### src/rtl/if_prefetch_pkg.sv
// rtl/if_prefetch_pkg.sv - shared constants and instruction-select helper for the fetch unit
package if_prefetch_pkg;

    localparam logic [63:0] RESET_PC_DEFAULT = 64'h0000_0000_8000_0000;
    localparam logic [7:0]  AR_SIZE          = 8'b0000_1111;

    // A wide beat carries two instructions; pc[2] picks the upper one.
    function automatic logic [31:0] inst_select(input logic [63:0] beat,
                                                input logic        hi_half,
                                                input logic        wide_bus);
        if (wide_bus && hi_half)
            return beat[63:32];
        return beat[31:0];
    endfunction

endpackage

### src/rtl/if_prefetch_sync_fifo.sv
// rtl/if_prefetch_sync_fifo.sv - synchronous FIFO with flush, count and full/empty flags
module if_prefetch_sync_fifo #(
    parameter int WIDTH = 8,
    parameter int DEPTH = 4,
    localparam int PW   = (DEPTH > 1) ? $clog2(DEPTH) : 1,
    localparam int CW   = $clog2(DEPTH + 1)
) (
    input  logic             clk,
    input  logic             rst,
    input  logic             flush,
    input  logic             push,
    input  logic [WIDTH-1:0] push_data,
    input  logic             pop,
    output logic [WIDTH-1:0] pop_data,
    output logic [CW-1:0]    count,
    output logic             full,
    output logic             empty
);

    logic [WIDTH-1:0] mem [DEPTH];
    logic [PW-1:0]    wr_ptr;
    logic [PW-1:0]    rd_ptr;
    logic             do_push;
    logic             do_pop;

    // Explicit wrap so depths that are not a power of two still work.
    function automatic logic [PW-1:0] ptr_inc(input logic [PW-1:0] p);
        return (p == PW'(DEPTH - 1)) ? '0 : p + PW'(1);
    endfunction

    assign full     = (count == CW'(DEPTH));
    assign empty    = (count == '0);
    assign do_push  = push && (!full || pop);
    assign do_pop   = pop && !empty;
    assign pop_data = mem[rd_ptr];

    always_ff @(posedge clk) begin
        if (do_push)
            mem[wr_ptr] <= push_data;
    end

    always_ff @(posedge clk) begin
        if (rst || flush) begin
            wr_ptr <= '0;
            rd_ptr <= '0;
            count  <= '0;
        end else begin
            if (do_push)
                wr_ptr <= ptr_inc(wr_ptr);
            if (do_pop)
                rd_ptr <= ptr_inc(rd_ptr);
            count <= count + CW'(do_push) - CW'(do_pop);
        end
    end

endmodule

### src/rtl/if_prefetch.sv
// rtl/if_prefetch.sv - pipelined instruction fetch with prefetch queue and redirect flushing
module if_prefetch
    import if_prefetch_pkg::*;
#(
    parameter int              XLEN            = 64,
    parameter int              BUS_W           = 64,
    parameter logic [XLEN-1:0] RESET_PC        = XLEN'(RESET_PC_DEFAULT),
    parameter int              FIFO_DEPTH      = 4,
    parameter int              MAX_OUTSTANDING = 2
) (
    input  logic             clk,
    input  logic             rst,
    input  logic             trap_valid,
    input  logic [XLEN-1:0]  trap_pc,
    input  logic             br_valid,
    input  logic [XLEN-1:0]  br_pc,
    output logic             ar_valid,
    input  logic             ar_ready,
    output logic [XLEN-1:0]  ar_addr,
    output logic [7:0]       ar_size,
    input  logic             r_valid,
    output logic             r_ready,
    input  logic [BUS_W-1:0] r_data,
    output logic             out_valid,
    input  logic             out_ready,
    output logic [XLEN-1:0]  out_pc,
    output logic [31:0]      out_inst
);

    localparam int QW  = XLEN + 32;
    localparam int QCW = $clog2(FIFO_DEPTH + 1);
    localparam int ICW = $clog2(MAX_OUTSTANDING + 1);
    localparam int OW  = $clog2(MAX_OUTSTANDING + 2);

    logic [XLEN-1:0] fetch_pc;
    logic [XLEN-1:0] ar_addr_q;
    logic            ar_valid_q;
    logic            r_ready_q;
    logic [OW-1:0]   outstanding;
    logic [OW-1:0]   drop_cnt;

    logic            redirect;
    logic [XLEN-1:0] target;
    logic [XLEN-1:0] issue_pc;
    logic            ar_hs;
    logic            r_hs;
    logic            ar_valid_next;
    logic            launch;
    logic [OW-1:0]   out_next;
    logic [QCW-1:0]  q_next;
    logic            q_push;
    logic            q_pop;
    logic [31:0]     rsp_inst;

    logic [QCW-1:0]  q_count;
    logic            q_full;
    logic            q_empty;
    logic [QW-1:0]   q_head;
    logic [XLEN-1:0] rsp_pc;
    logic [ICW-1:0]  if_count;
    logic            if_full;
    logic            if_empty;
    logic            unused_flags;

    always_comb begin
        redirect    = trap_valid || br_valid;
        target      = trap_valid ? trap_pc : br_pc;
        target[1:0] = 2'b00;
        issue_pc    = redirect ? target : fetch_pc;
        ar_hs       = ar_valid_q && ar_ready;
        r_hs        = r_valid && r_ready_q;
        rsp_inst    = inst_select(64'(r_data), rsp_pc[2], BUS_W == 64);
        q_push      = r_hs && !redirect && (drop_cnt == '0);
        q_pop       = !q_empty && out_ready && !redirect;
        out_next    = outstanding + OW'(ar_hs) - OW'(r_hs);
        q_next      = redirect ? '0 : q_count + QCW'(q_push) - QCW'(q_pop);
        // Credit counts queued entries plus accepted reads, so every response has a slot.
        ar_valid_next = (ar_valid_q && !ar_hs) ||
                        ((32'(q_next) + 32'(out_next)) < 32'(FIFO_DEPTH) &&
                         32'(out_next) < 32'(MAX_OUTSTANDING));
        launch      = ar_valid_next && (!ar_valid_q || ar_hs);
    end

    always_ff @(posedge clk) begin
        if (rst) begin
            fetch_pc    <= RESET_PC;
            ar_addr_q   <= '0;
            ar_valid_q  <= 1'b0;
            r_ready_q   <= 1'b0;
            outstanding <= '0;
            drop_cnt    <= '0;
        end else begin
            r_ready_q   <= 1'b1;
            ar_valid_q  <= ar_valid_next;
            outstanding <= out_next;
            if (launch) begin
                ar_addr_q <= issue_pc;
                fetch_pc  <= issue_pc + XLEN'(4);
            end else if (redirect) begin
                fetch_pc  <= target;
            end
            // Everything accepted so far, plus a held request, now returns stale data.
            if (redirect)
                drop_cnt <= out_next + OW'(ar_valid_q && !ar_hs);
            else if (r_hs && drop_cnt != '0)
                drop_cnt <= drop_cnt - OW'(1);
        end
    end

    if_prefetch_sync_fifo #(
        .WIDTH (QW),
        .DEPTH (FIFO_DEPTH)
    ) u_queue (
        .clk       (clk),
        .rst       (rst),
        .flush     (redirect),
        .push      (q_push),
        .push_data ({rsp_pc, rsp_inst}),
        .pop       (q_pop),
        .pop_data  (q_head),
        .count     (q_count),
        .full      (q_full),
        .empty     (q_empty)
    );

    if_prefetch_sync_fifo #(
        .WIDTH (XLEN),
        .DEPTH (MAX_OUTSTANDING)
    ) u_inflight (
        .clk       (clk),
        .rst       (rst),
        .flush     (1'b0),
        .push      (ar_hs),
        .push_data (ar_addr_q),
        .pop       (r_hs),
        .pop_data  (rsp_pc),
        .count     (if_count),
        .full      (if_full),
        .empty     (if_empty)
    );

    assign unused_flags = ^{q_full, if_full, if_empty, if_count};

    assign ar_valid  = ar_valid_q;
    assign ar_addr   = ar_addr_q;
    assign ar_size   = AR_SIZE;
    assign r_ready   = r_ready_q;
    assign out_valid = !q_empty;
    assign out_pc    = out_valid ? q_head[QW-1:32] : '0;
    assign out_inst  = out_valid ? q_head[31:0] : '0;

endmodule

### config.mk
export PLATFORM = asap7
export DESIGN_NAME = if_prefetch
export DESIGN_NICKNAME = d
export VERILOG_FILES = /design/src/rtl/if_prefetch_pkg.sv /design/src/rtl/if_prefetch_sync_fifo.sv /design/src/rtl/if_prefetch.sv
export SDC_FILE = /design/constraint.sdc
export NUM_CORES = 1
export LEC_CHECK = 0
export BUFFER_PORTS_ARGS = -buffer_cell BUFx2_ASAP7_75t_R
export CAP_MARGIN = 20
export CORE_AREA = 1.5 1.5 43.2 26.8
export CORNER = TC
export DETAILED_ROUTE_END_ITERATION = 10
export DIE_AREA = 0 0 44.7 28.3
export PLACE_DENSITY = 0.65
export SLEW_MARGIN = 20
export SYNTH_ARGS = -nofsm -noshare
export SYNTH_HDL_FRONTEND = slang
export SYNTH_SLANG_ARGS = --single-unit
### constraint.sdc
# times in ps, capacitances in fF
create_clock -name clk -period 480 [get_ports clk]
set_clock_uncertainty 15 [all_clocks]
set_input_delay 24 -clock clk [delete_from_list [all_inputs] [get_ports clk]]
set_output_delay 24 -clock clk [all_outputs]
set_load 1 [all_outputs]
Word level (Yosys, flattened, before mapping)
Memories as Yosys holds them, arrays and structs flattened. A register that Yosys moved wholly into a read port is not among the register bits.
Index checks and enable logic that the tools add are counted.
{"block": "totals", "output_inout_bits": 171, "ramBits": 512, "memories": 2, "regBits": 145, "input_bits": 199}
{"block": "op_classes", "n_reduce_logical": 32, "n_mux": 24, "order_cmp": 2, "eq_ne": 4, "addsub": 16}
{"memory": "u_queue.mem", "words": 4, "width": 96, "read_ports": 1, "rd_clocked_by_memory_dff": 1, "wr": 1, "line": "if_prefetch_sync_fifo.sv:20", "text": "logic [WIDTH-1:0] mem [DEPTH];"}
{"memory": "u_inflight.mem", "words": 2, "width": 64, "read_ports": 1, "rd_clocked_by_memory_dff": 1, "wr": 1, "line": "if_prefetch_sync_fifo.sv:20"}
{"op": "two-way mux 64 bit", "n": 4}
{"op": "two-way mux 32 bit", "n": 3}
{"op": "adder 64 x 3 -> 64 bit, second input constant", "n": 1}
{"op": "logical AND 1 bit", "n": 14}
{"op": "two-way mux 2 bit", "n": 6}
{"op": "two-way mux 1 bit", "n": 10}
{"op": "logical NOT 1 bit", "n": 7}
{"op": "adder 2 x 1 -> 2 bit", "n": 3}
{"op": "adder 3 x 1 -> 3 bit", "n": 2}
{"op": "equality test 2 bit, second input constant", "n": 3}
{"op": "logical OR 1 bit", "n": 6}
{"op": "subtractor 3 x 1 -> 3 bit", "n": 2}
{"op": "adder 2 x 1 -> 2 bit, second input constant", "n": 2}
{"op": "adder 3 x 2 -> 4 bit", "n": 1}
{"op": "logical NOT 2 bit", "n": 2}
{"op": "< comparator 4 x 3 -> 1 bit, second input constant", "n": 1}
{"op": "nonzero test 2 bit", "n": 2}
{"op": "subtractor 2 x 1 -> 2 bit", "n": 2}
{"op": "equality test 3 bit, second input constant", "n": 1}
{"op": "logical NOT 3 bit", "n": 1}
{"op": "two-way mux 3 bit", "n": 1}
{"op": "adder 1 bit, second input constant", "n": 2}
{"op": "< comparator 2 bit, second input constant", "n": 1}
{"op": "subtractor 2 x 1 -> 2 bit, second input constant", "n": 1}

Longest topological paths before layout
Gate-level depths: netlist of the first run.
{"block": "depth", "word_depth": 13, "mapped_depth": 16, "depth_no_buf": 13}

Hierarchy
From an unflattened synthesis of the first run, not the netlist that was laid out.
{"block": "unflattened", "cells_unflattened": 4029, "hier_area_um2": 492.600}
{"mod": "if_prefetch_sync_fifo at u_queue", "seq_area_each_um2": 114.599, "instances": 1, "area_each_um2": 259.378, "cells_per_inst": 2054}
{"mod": "if_prefetch", "seq_area_each_um2": 39.074, "instances": 1, "area_each_um2": 147.943, "cells_per_inst": 1317}
{"mod": "if_prefetch_sync_fifo at u_inflight", "seq_area_each_um2": 38.783, "instances": 1, "area_each_um2": 85.278, "cells_per_inst": 658}

Worst setup path after synthesis of the first run
No wires, ideal clock.
{"block": "synth_path", "kind": "reg-to-reg", "startpoint": "register u_queue.count[1]", "endpoint": "register fetch_pc[53]", "path_stages_with_launch": 16, "synth_period_minus_slack_ps": 531.7, "t_arrival_ps": 499.5, "n_path_buf": 2, "path_slack_ps": -51.7, "setup_time_ps": 17.2, "path_cell_list": "DFFHQNx1 > AND3x1 > OR4x2 > AND2x4 > NOR2x1 > FAx1 > XNOR2x2 > XNOR2x2 > OR2x2 > AND4x1 > BUFx2 > AND3x1 > BUFx3 > AND4x1 > XOR2x1 > AND2x2"}
{"block": "synth_via", "elab_chain_cells": 12}
{"item": "start, declared", "line": "if_prefetch_sync_fifo.sv:15", "text": "output logic [CW-1:0] count,"}
{"item": "start signal, assigned", "line": "if_prefetch_sync_fifo.sv:52", "text": "count <= count + CW'(do_push) - CW'(do_pop);"}
{"item": "parallel branches: the longest is 4 deep, another holds adder 3 x 1 -> 3 bit"}
{"item": "subtractor 3 x 1 -> 3 bit (*)", "line": "if_prefetch.sv:76", "text": "q_next = redirect ? '0 : q_count + QCW'(q_push) - QCW'(q_pop);"}
{"item": "two-way mux 3 bit (*)", "line": "if_prefetch.sv:76"}
{"item": "adder 3 x 2 -> 4 bit (*)", "line": "if_prefetch.sv:79", "text": "((32'(q_next) + 32'(out_next)) < 32'(FIFO_DEPTH) &&"}
{"item": "< comparator 4 x 3 -> 1 bit (*)", "line": "if_prefetch.sv:79"}
{"item": "logical AND 1 bit (*)", "line": "if_prefetch.sv:79"}
{"item": "logical OR 1 bit (*)", "line": "if_prefetch.sv:78", "text": "ar_valid_next = (ar_valid_q && !ar_hs) ||"}
{"item": "logical AND 1 bit (*)", "line": "if_prefetch.sv:81", "text": "launch = ar_valid_next && (!ar_valid_q || ar_hs);"}
{"item": "two-way mux 64 bit (*)", "line": "if_prefetch.sv:96", "text": "if (launch) begin"}
{"item": "end signal, assigned", "line": "if_prefetch.sv:98", "text": "fetch_pc <= issue_pc + XLEN'(4);"}
{"item": "end signal, assigned", "line": "if_prefetch.sv:100", "text": "fetch_pc <= target;"}
{"item": "end, declared", "line": "if_prefetch.sv:35", "text": "logic [XLEN-1:0] fetch_pc;"}
Mark *: on every way between the ends.
A chain may end at the register's enable or synchronous reset.

Worst setup path in the final report of the first run
{"block": "layout_path", "startpoint": "register u_queue.count[0]", "endpoint": "register fetch_pc[29]"}
The elaborated chain is that of the path after synthesis.

==> flow_summary.json, run 1 <==
{
  "fp.dieArea_mm2": 0.00127,
  "via_count": 34500,
  "syn_area_um2": 465,
  "critPathMaxStageDelay_ps": 61,
  "ys.warnings.count": 1,
  "viasPerCell": 7.68,
  "r2r-end": "fetch_pc[29]$_SDFF_PP0_",
  "grt_pass1_vias": 29300,
  "power_frac_clock": 0.252,
  "clk_latency_ps": 101,
  "grt_max_degree": 109,
  "hold_path_class": "in2reg",
  "cts_buffers": 35,
  "critPathKind": "reg2reg",
  "ctsLongestPathBuffers": 3,
  "dp.final_hpwl_mm": 8.45,
  "rsz0062_at_grt": "true",
  "grt.m4_usage": 0.0345,
  "synthFlopType": "DFFHQNx1",
  "antenna_left": 0,
  "cp_max_fo": 8,
  "crit_required_ps": 544,
  "path_delay_family": "simple AND/OR/NAND/NOR gates",
  "fin_crit_ps": 502,
  "vdd_drop_max_mv": 3.65,
  "drive_gt1_frac": 0.472,
  "rows": 93,
  "start_util": 0.445,
  "reg2reg_depth": 15,
  "drv_slew": 0,
  "fin_crit_sh": 1.05,
  "postSynthAreaPerCell_um2": 0.126,
  "path_buf_inv": 2,
  "drt_iter0_markers": 782,
  "synth.top_cell.area_share": 0.414,
  "status": "complete, but fails checks",
  "synthDistinctLibCells": 39,
  "grt_usage": 0.110,
  "async_reset_ff_frac": 0,
  "ys_top_cells_by_area": "DFFHQNx1 (41%), OA21x2 (8.9%), NAND2x1 (7.8%)",
  "grt-ovfl-total": 0,
  "use_m2": 0.297,
  "clock-root-buffer": "BUFx8",
  "yosysTopAreaCell": "DFFHQNx1",
  "hold_end": "r_ready$_DFF_P_",
  "grt_use_m3": 0.188,
  "startpoint_type": "flop",
  "cp.arrival_ps": 565,
  "area_growth_pct": 14.1,
  "wire_per_inst_um": 2.69,
  "core_area_mm2": 0.00105,
  "p_leak_nw": 520,
  "rrSetupSlack_ps": -22,
  "regToRegStartpoint": "u_queue.count[0]$_SDFF_PP0_",
  "cts_tree": "built",
  "path_clk_slew_ps": 26,
  "min_delay_path_depth": 5,
  "violations": "negative setup slack",
  "final.setup.tns_ps": -536,
  "top_usage_layer": "M2",
  "min_from": "rst",
  "power.total_mw": 5.00,
  "placed_area_um2": 491,
  "cp-end-kind": "flop",
  "hold_ws_ps": 1.27,
  "slew_headroom": 0.146,
  "final_cell_area_um2": 531,
  "tightest_slew_ps": 273,
  "drt-total-wl_mm": 12.1,
  "die_x_um": 44.7,
  "dr.pass1.iters": 7,
  "path_cells": "AND3x2, OR4x2, AND2x4, NOR2x2, FAx1, XNOR2x2, XNOR2x2, OR2x2, AND4x2, BUFx6f, AND3x4, BUFx6f, AND3x1, XOR2x2, AND2x2",
  "cts.sink_count": 660,
  "netlist_instances": 3698,
  "grt_pass1_wl_mm": 17.5,
  "ys_ff_latch": 660,
  "fin_nets": 4432,
  "internal-power_mw": 3.59,
  "die_y_um": 28.3,
  "cap_violations": 0,
  "switchingPower_mw": 1.40,
  "power_density_mw_per_mm2": 9410,
  "hold_viol": 0,
  "ios": 370,
  "fmax_mhz": 1990,
  "gp_congestion": 0.595,
  "power.share.sequential": 0.469,
  "fin_ws_ps": -21.7,
  "diodes": 0,
  "share_comb_of_total_power": 0.279,
  "drc": 0,
  "htree_num_levels": 2,
  "slowest_stage": "DFFHQNx1",
  "finalSetupViolations": 62,
  "swShare": 0.281,
  "io_buffers": 357,
  "ys_seq_area_frac": 0.414
}
timing repair:
action,4_1_cts,5_1_grt
hold buffers,283,0
gates resized for setup,12,22
endpoints found under the hold margin,268,0
cloned,0,5
endpoints found under the setup margin,95,127
setup buffers,1,5
pin swaps,1,21
tightest hold or removal path: cells and delay by family:
| family | cells | cell delay (ps) |
|---|---|---|
| buffers and inverters | 5 | 98 |
metrics by stage:
| stage | cells | utilization | worst slack [ps] |
|---|---|---|---|
| floorplan | 3704 | - | -25.6 |
| global placement | 4133 | 0.469 | -29.8 |
| detailed placement | 4133 | 0.469 | -30.6 |
| CTS | 4479 | 0.505 | -12.7 |
| global route | 4490 | 0.507 | -29.7 |
| finish | 4490 | 0.507 | -21.7 |
per-layer routing:
layer  wire length [µm]  up-vias
M7                    0        -
M6                    1        0
M5                  378        4
M4                 1270      325
M3                 4970     2076
M2                 5460    18800
M1                    -    13300
worst max path at each step:
stage | start | to | slack, ps | depth (start not counted)
5_1_grt | u_queue.count[0]$_SDFF_PP0_ | fetch_pc[29]$_SDFF_PP0_ | -30 | 15
3_3_place_gp | br_valid | ar_addr[8]$_SDFFE_PP0P_ | -30 | 15
3_5_place_dp | br_valid | ar_addr[8]$_SDFFE_PP0P_ | -31 | 15
4_1_cts | u_queue.count[0]$_SDFF_PP0_ | fetch_pc[55]$_SDFF_PP0_ | -13 | 14
6_report | u_queue.count[0]$_SDFF_PP0_ | fetch_pc[29]$_SDFF_PP0_ | -22 | 15
2_1_floorplan | u_queue.count[1]$_SDFF_PP0_ | fetch_pc[55]$_SDFF_PP0_ | -26 | 14
power by group through the flow:
| stage | Combinational [mW] | Clock [mW] | Sequential (mW) |
|---|---|---|---|
| 3_3_place_gp | 1.30 | 0 | 2.41 |
| 3_5_place_dp | 1.31 | 0 | 2.41 |
| 5_1_grt | 1.46 | 1.31 | 2.36 |
| 4_1_cts | 1.38 | 1.26 | 2.35 |
| 6_report | 1.40 | 1.26 | 2.35 |
| 2_1_floorplan | 1.10 | 0 | 2.39 |
state kept, by name (all words and copies together), names as in the netlist, 2 cells and up, named ones only:
name              flops
drop_cnt              2
u_inflight.mem      128
u_inflight.count      2
u_queue.mem         384
u_queue.count         3
u_queue.wr_ptr        2
outstanding           2
fetch_pc             64
u_queue.rd_ptr        2
ar_addr              64
kinds of logic (layout without fill, tap and decap cells):
logic type / Yosys count / in the layout / synth area share
buffers and inverters: 577 / 1130 / 0.0751
AND/OR/NAND/NOR: 1307 / 1307 / 0.251
AO/OA/AOI/OAI: 1092 / 1092 / 0.239
other: 2 / 8 / 0.000188
adder cells (fa/ha/maj): 1 / 1 / 0.000439
XOR/XNOR: 59 / 59 / 0.0205
flip-flops: 660 / 660 / 0.414
synthesized netlist by cell type (5+ instances only):
cell / instances
AOI21x1: 72
NOR2x1: 207
AND2x4: 6
OAI21x1: 5
OR3x1: 135
BUFx3: 10
BUFx6f: 7
XOR2x1: 5
OA211x2: 257
INVx1: 286
AND3x1: 56
XOR2x2: 40
BUFx2: 266
AO21x1: 347
BUFx4f: 5
DFFHQNx1: 660
NAND2x1: 414
OR2x2: 27
XNOR2x2: 13
AND4x1: 51
AND2x2: 381
AND5x1: 16
OA21x2: 407
layout make-up:
type | count | area (µm²)
fill | 5358 | 516
tap | 233 | 6.79
clock buffer | 54 | 15.0
multi-input combinational | 2459 | 239
inverter | 287 | 12.7
sequential | 660 | 193
tie | 8 | 0.350
timing repair buffer | 781 | 63.5
clock inverter | 8 | 1.02
cell usage in the layout (no fill, tap or decap), types with 6 or more instances in the layout:
master,synthesis,final
BUFx3,10,84
AND5x1,16,13
XNOR2x2,13,13
AND4x1,51,47
BUFx2,266,642
OR3x1,135,135
XOR2x2,40,40
AND4x2,3,7
BUFx16f,0,33
DFFHQNx1,660,656
OA211x2,257,257
NAND2x1,414,411
AOI21x1,72,72
NOR2x1,207,206
INVx1,286,282
AND2x4,6,6
AO21x1,347,347
AND2x2,381,381
OR2x2,27,27
AND3x1,56,53
BUFx10,0,13
BUFx6f,7,44
OA21x2,407,407
Power figures use the tool's default switching activity.
==> run 2, diff against run 1 <==
- CORE_AREA: 1.5 1.5 43.2 26.8 -> 1 1 42.7 26.3
- DIE_AREA: 0 0 44.7 28.3 -> 0 0 43.7 27.3
- GPL_TIMING_DRIVEN: default -> 0
- MAX_ROUTING_LAYER: default -> M5
==> run 2 against run 1 <==
Against the previous run:
- the run still ends with negative setup slack unresolved
- largest power group unchanged
- sequential cell count stayed put
- count of clock-buffer cells in the layout stayed put
- wire length is 8.7% higher
- first-iteration DRC count is 8.3% higher
- hold slack better by 5.0 ps
- critical path type unchanged
- worst setup slack worse by 4.0 ps
- critical path depth stayed put
- register-to-register slack worse by 4 ps
- sequential power hardly changed
- combinational power is 3% higher
- die area is 5.7% lower
==> flow_summary.json, run 2 (synthesized netlist as in run 1, its figures left out) <==
{
  "ios": 370,
  "fin_crit_ps": 506,
  "power_density_mw_per_mm2": 9270,
  "antenna_left": 0,
  "critPathKind": "reg2reg",
  "cp.arrival_ps": 577,
  "cts_buffers": 35,
  "hold_end": "u_queue.mem[0][14]$_DFFE_PP_",
  "finalSetupViolations": 83,
  "final_cell_area_um2": 543,
  "placed_area_um2": 499,
  "vdd_drop_max_mv": 3.51,
  "diodes": 0,
  "grt-ovfl-total": 0,
  "fin_ws_ps": -25.7,
  "violations": "negative setup slack",
  "largest_register_ffs": 384,
  "grt_pass1_vias": 30900,
  "drive_gt1_frac": 0.494,
  "hold_path_class": "in2reg",
  "viasPerCell": 7.76,
  "crit_required_ps": 551,
  "start_util": 0.445,
  "rows": 93,
  "cts.sink_count": 660,
  "ctsLongestPathBuffers": 3,
  "rsz0062_at_grt": "true",
  "final_cell_mix": "BUFx2 (921), DFFHQNx1 (660), NAND2x1 (410)",
  "drv_slew": 0,
  "grt_usage": 0.166,
  "drt_iter0_markers": 847,
  "tightest_slew_ps": 116,
  "fp.dieArea_mm2": 0.00119,
  "area_growth_pct": 16.6,
  "fin_nets": 4634,
  "startpoint_type": "flop",
  "power.total_mw": 5.03,
  "min_from": "r_data[46]",
  "fmax_mhz": 1980,
  "regToRegStartpoint": "u_queue.count[0]$_SDFF_PP0_",
  "multiInputGateArea_um2": 239,
  "grt_max_degree": 27,
  "seqCellArea_um2": 192,
  "nFillCells": 5590,
  "p_leak_nw": 531,
  "hold_viol": 0,
  "cts_tree": "built",
  "reg2reg_depth": 15,
  "gp_congestion": 0.679,
  "top_regs": "u_queue.mem: 384 flops, u_inflight.mem: 128 flops",
  "dp.final_hpwl_mm": 9.85,
  "slew_headroom": 0.636,
  "io_buffers": 355,
  "clk_latency_ps": 99,
  "r2r-end": "fetch_pc[53]$_SDFF_PP0_",
  "die_x_um": 43.7,
  "via_count": 36400,
  "regMostFlops": "u_queue.mem",
  "clock-root-buffer": "BUFx8",
  "status": "complete, but fails checks",
  "grt_pass1_wl_mm": 18.8,
  "drt-total-wl_mm": 13.1,
  "path_clk_slew_ps": 20,
  "final_common_cell": "BUFx2",
  "die_y_um": 27.3,
  "fin_crit_sh": 1.05,
  "cap_violations": 0,
  "min_delay_path_depth": 6,
  "rrSetupSlack_ps": -26,
  "core_area_mm2": 0.00105,
  "dr.pass1.iters": 6,
  "cp-end-kind": "flop",
  "htree_num_levels": 2,
  "wire_per_inst_um": 2.80,
  "drc": 0,
  "cp_max_fo": 8
}
[run 2: changes by cell type in the layout (fill, tap and decap cells not counted), sizes merged]
cell	before	now
BUF	835	1035
INV	294	292
NAND2	414	416
CKINVDC	1	2
[run 2: metrics by stage]
stage	hold slack (ps)	setup WS, ps	instances	TNS, ps	util
after global placement	38.9	-74.1	4292	-5649	0.478
final	6.25	-25.7	4691	-1090	0.519
after global routing	2.38	-36.7	4691	-2244	0.519
after CTS	0.570	-25.4	4680	-979	0.517
after detailed placement	39.2	-72.6	4292	-5867	0.478
after floorplan	37.0	-25.6	3704	-489	-
[run 2: cell type report]
class,count,area share
Sequential cell,660,0.355
Inverter,287,0.0232
Clock inverter,7,0.00252
Multi-Input combinational cell,2461,0.441
Timing Repair Buffer,691,0.0950
Clock buffer,54,0.0269
Buffer,290,0.0434
Tie cell,8,0.000645
Tap cell,233,0.0125
[run 2: worst max path at each step]
| stage | end | start | slack [ps] | depth (start not counted) |
|---|---|---|---|---|
| final | fetch_pc[53]$_SDFF_PP0_ | u_queue.count[0]$_SDFF_PP0_ | -26 | 15 |
| after global routing | fetch_pc[53]$_SDFF_PP0_ | u_queue.count[0]$_SDFF_PP0_ | -37 | 15 |
| after CTS | fetch_pc[53]$_SDFF_PP0_ | u_queue.count[0]$_SDFF_PP0_ | -25 | 16 |
| after detailed placement | fetch_pc[53]$_SDFF_PP0_ | r_ready$_DFF_P_ | -73 | 15 |
| after global placement | fetch_pc[53]$_SDFF_PP0_ | trap_valid | -74 | 17 |
| after floorplan | fetch_pc[55]$_SDFF_PP0_ | u_queue.count[1]$_SDFF_PP0_ | -26 | 14 |
[run 2: worst max-delay path: stages (launching register included)]
cell and delay (ps):
DFFHQNx1 59, BUFx3 24, INVx2 7, OR4x2 48, BUFx3 23, FAx1 23, XNOR2x2 41, XNOR2x2 31
OR2x2 21, AND4x2 40, BUFx6f 22, AND3x4 32, BUFx12f 21, AND4x1 37, XOR2x1 24, AND2x2 21
[run 2: timing repair]
action / 4_1_cts / 5_1_grt
hold buffers: 307 / 0
resized for setup: 16 / 41
pin swaps: 14 / 10
hold endpoints to repair: 271 / 0
setup endpoints to repair: 126 / 161
gates cloned: 0 / 6
setup buffers: 20 / 5
[run 2: power breakdown]
| part | internal, mW | total (mW) | switching, mW | leakage, nW |
|---|---|---|---|---|
| Clock | 0.654 | 1.25 | 0.596 | 24.1 |
| Sequential | 2.13 | 2.34 | 0.215 | 147 |
| Combinational | 0.806 | 1.44 | 0.631 | 360 |
[run 2: per-layer routing]
metal,up-vias,GRT usage,routed length [µm]
M1,13700,-,-
M2,19800,0.356,5940
M3,2516,0.220,5360
M4,394,0.0271,1380
M5,0,0.0262,444
M6,0,-,0
M7,-,-,0
==> run 3, diff against run 2 <==
- RECOVER_POWER: default -> 100
==> run 3 against run 2 <==
Against the previous run:
- the flow still finishes with violations (negative setup slack)
- sequential cell count unchanged
- total power about the same
- cell count unchanged
- non-clock buffer count unchanged
- via count decreased by 0.30%
- count of clock-buffer cells in the layout unchanged
==> flow_summary.json, run 3 (synthesized netlist as in run 1, its figures left out) <==
{
  "area_growth_pct": 16.6,
  "critPathKind": "reg2reg",
  "min_delay_path_depth": 6,
  "largest_register_ffs": 384,
  "placed_cells": 4292,
  "fp.dieArea_mm2": 0.00119,
  "power.share.sequential": 0.466,
  "drt_iter0_markers": 806,
  "seqCellArea_um2": 192,
  "slowest_stage": "DFFHQNx1",
  "clock-root-buffer": "BUFx8",
  "fin_crit_sh": 1.05,
  "regMostFlops": "u_queue.mem",
  "rsz0062_at_grt": "true",
  "final_common_cell": "BUFx2",
  "swShare": 0.286,
  "cts.sink_count": 660,
  "cap_violations": 0,
  "core_area_mm2": 0.00105,
  "status": "complete, but fails checks",
  "top_regs": "u_queue.mem: 384 flops, u_inflight.mem: 128 flops",
  "use_m2": 0.356,
  "power_frac_clock": 0.248,
  "clk_latency_ps": 99,
  "ctsLongestPathBuffers": 3,
  "fmax_mhz": 1970,
  "final_cells": 4691,
  "critPathMaxStageDelay_ps": 59,
  "min_from": "r_data[46]",
  "grt_pass1_vias": 30900,
  "rows": 93,
  "grt-ovfl-total": 0,
  "startpoint_type": "flop",
  "dr.pass1.iters": 4,
  "cp-end-kind": "flop",
  "hold_end": "u_queue.mem[0][14]$_DFFE_PP_",
  "drv_slew": 0,
  "via_count": 36300,
  "cts_tree": "built",
  "cp_max_fo": 8,
  "r2r-end": "fetch_pc[53]$_SDFF_PP0_",
  "drt-total-wl_mm": 13.1,
  "diodes": 0,
  "p_leak_nw": 531,
  "wire_per_inst_um": 2.79,
  "path_delay_family": "simple AND/OR/NAND/NOR gates",
  "die_x_um": 43.7,
  "final.setup.tns_ps": -1088,
  "rrSetupSlack_ps": -26,
  "finalSetupViolations": 83,
  "drc": 0,
  "top_usage_layer": "M2",
  "violations": "negative setup slack",
  "antenna_left": 0,
  "start_util": 0.445,
  "fin_nets": 4634,
  "grt.m4_usage": 0.0271,
  "crit_required_ps": 551,
  "final_cell_mix": "BUFx2 (923), DFFHQNx1 (660), NAND2x1 (410)",
  "ios": 370,
  "final_cell_area_um2": 543,
  "grt_max_degree": 27,
  "internal-power_mw": 3.59,
  "viasPerCell": 7.73,
  "switchingPower_mw": 1.44,
  "tightest_slew_ps": 116,
  "hold_viol": 0,
  "gp_congestion": 0.679,
  "reg2reg_depth": 15,
  "fin_ws_ps": -26.4,
  "grt_usage": 0.166,
  "path_buf_inv": 5,
  "regToRegStartpoint": "u_queue.count[0]$_SDFF_PP0_",
  "share_comb_of_total_power": 0.286,
  "slew_headroom": 0.636,
  "drive_gt1_frac": 0.494,
  "path_clk_slew_ps": 20,
  "power_density_mw_per_mm2": 9270,
  "power.total_mw": 5.03,
  "vdd_drop_max_mv": 3.48,
  "multiInputGateArea_um2": 239,
  "htree_num_levels": 2,
  "die_y_um": 27.3,
  "fin_crit_ps": 506,
  "dp.final_hpwl_mm": 9.85,
  "cts_buffers": 35,
  "cp.arrival_ps": 577,
  "grt_use_m3": 0.220,
  "io_buffers": 355,
  "hold_path_class": "in2reg",
  "placed_area_um2": 499,
  "nFillCells": 5592,
  "path_cells": "BUFx3, INVx2, OR4x2, BUFx3, FAx1, XNOR2x2, XNOR2x2, OR2x2, AND4x2, BUFx6f, AND3x4, BUFx12f, AND4x1, XOR2x1, AND2x2",
  "grt_pass1_wl_mm": 18.8
}
==> run 3: per-layer routing <==
metal | vias to the layer above | wire length (µm)
M1 | 13700 | -
M5 | 0 | 439
M6 | 0 | 0
M4 | 382 | 1390
M7 | - | 0
M2 | 19700 | 5910
M3 | 2506 | 5370
==> run 3: layout make-up <==
class                      instances  area share
timing repair buffer             691      0.0950
tie                                8    0.000645
tap                              233      0.0125
clock inverter                     7     0.00253
buffer                           290      0.0434
sequential                       660       0.355
inverter                         287      0.0232
multi-input combinational       2461       0.441
clock buffer                      54      0.0269
==> run 3: how the worst max path moves through the flow <==
| stage | depth (start not counted) | from | to | slack (ps) |
|---|---|---|---|---|
| after floorplan | 14 | u_queue.count[1]$_SDFF_PP0_ | fetch_pc[55]$_SDFF_PP0_ | -26 |
| after global placement | 17 | trap_valid | fetch_pc[53]$_SDFF_PP0_ | -74 |
| after detailed placement | 15 | r_ready$_DFF_P_ | fetch_pc[53]$_SDFF_PP0_ | -73 |
| after CTS | 16 | u_queue.count[0]$_SDFF_PP0_ | fetch_pc[53]$_SDFF_PP0_ | -25 |
| after global routing | 15 | u_queue.count[0]$_SDFF_PP0_ | fetch_pc[53]$_SDFF_PP0_ | -37 |
| final | 15 | u_queue.count[0]$_SDFF_PP0_ | fetch_pc[53]$_SDFF_PP0_ | -26 |
==> run 3: timing repair <==
action                                 in CTS  in global routing
resized for setup                          16                 41
setup endpoints to repair                 126                161
setup buffers                              20                  5
gates cloned                                0                  6
endpoints found under the hold margin     271                  0
pin swaps                                  14                 10
hold buffers                              307                  0
==> run 3: power by group through the flow <==
stage / clock network (mW) / registers [mW] / logic (mW)
floorplan: 0 / 2.39 / 1.10
global placement: 0 / 2.40 / 1.33
detailed placement: 0 / 2.40 / 1.33
CTS: 1.25 / 2.35 / 1.41
global route: 1.30 / 2.36 / 1.50
finish: 1.25 / 2.34 / 1.44
==> run 3: worst min-delay path: stages <==
cell and delay [ps]:
BUFx2 15, BUFx2 17, AND2x2 18, AO21x1 17, BUFx2 21, OA21x2 24
==> run 3: stage by stage <==
step           setup WS, ps  hold slack [ps]  utilization
6_report              -26.4             6.70        0.519
5_1_grt               -36.7             2.38        0.519
4_1_cts               -25.4            0.570        0.517
3_5_place_dp          -72.6             39.2        0.478
3_3_place_gp          -74.1             38.9        0.478
2_1_floorplan         -25.6             37.0            -
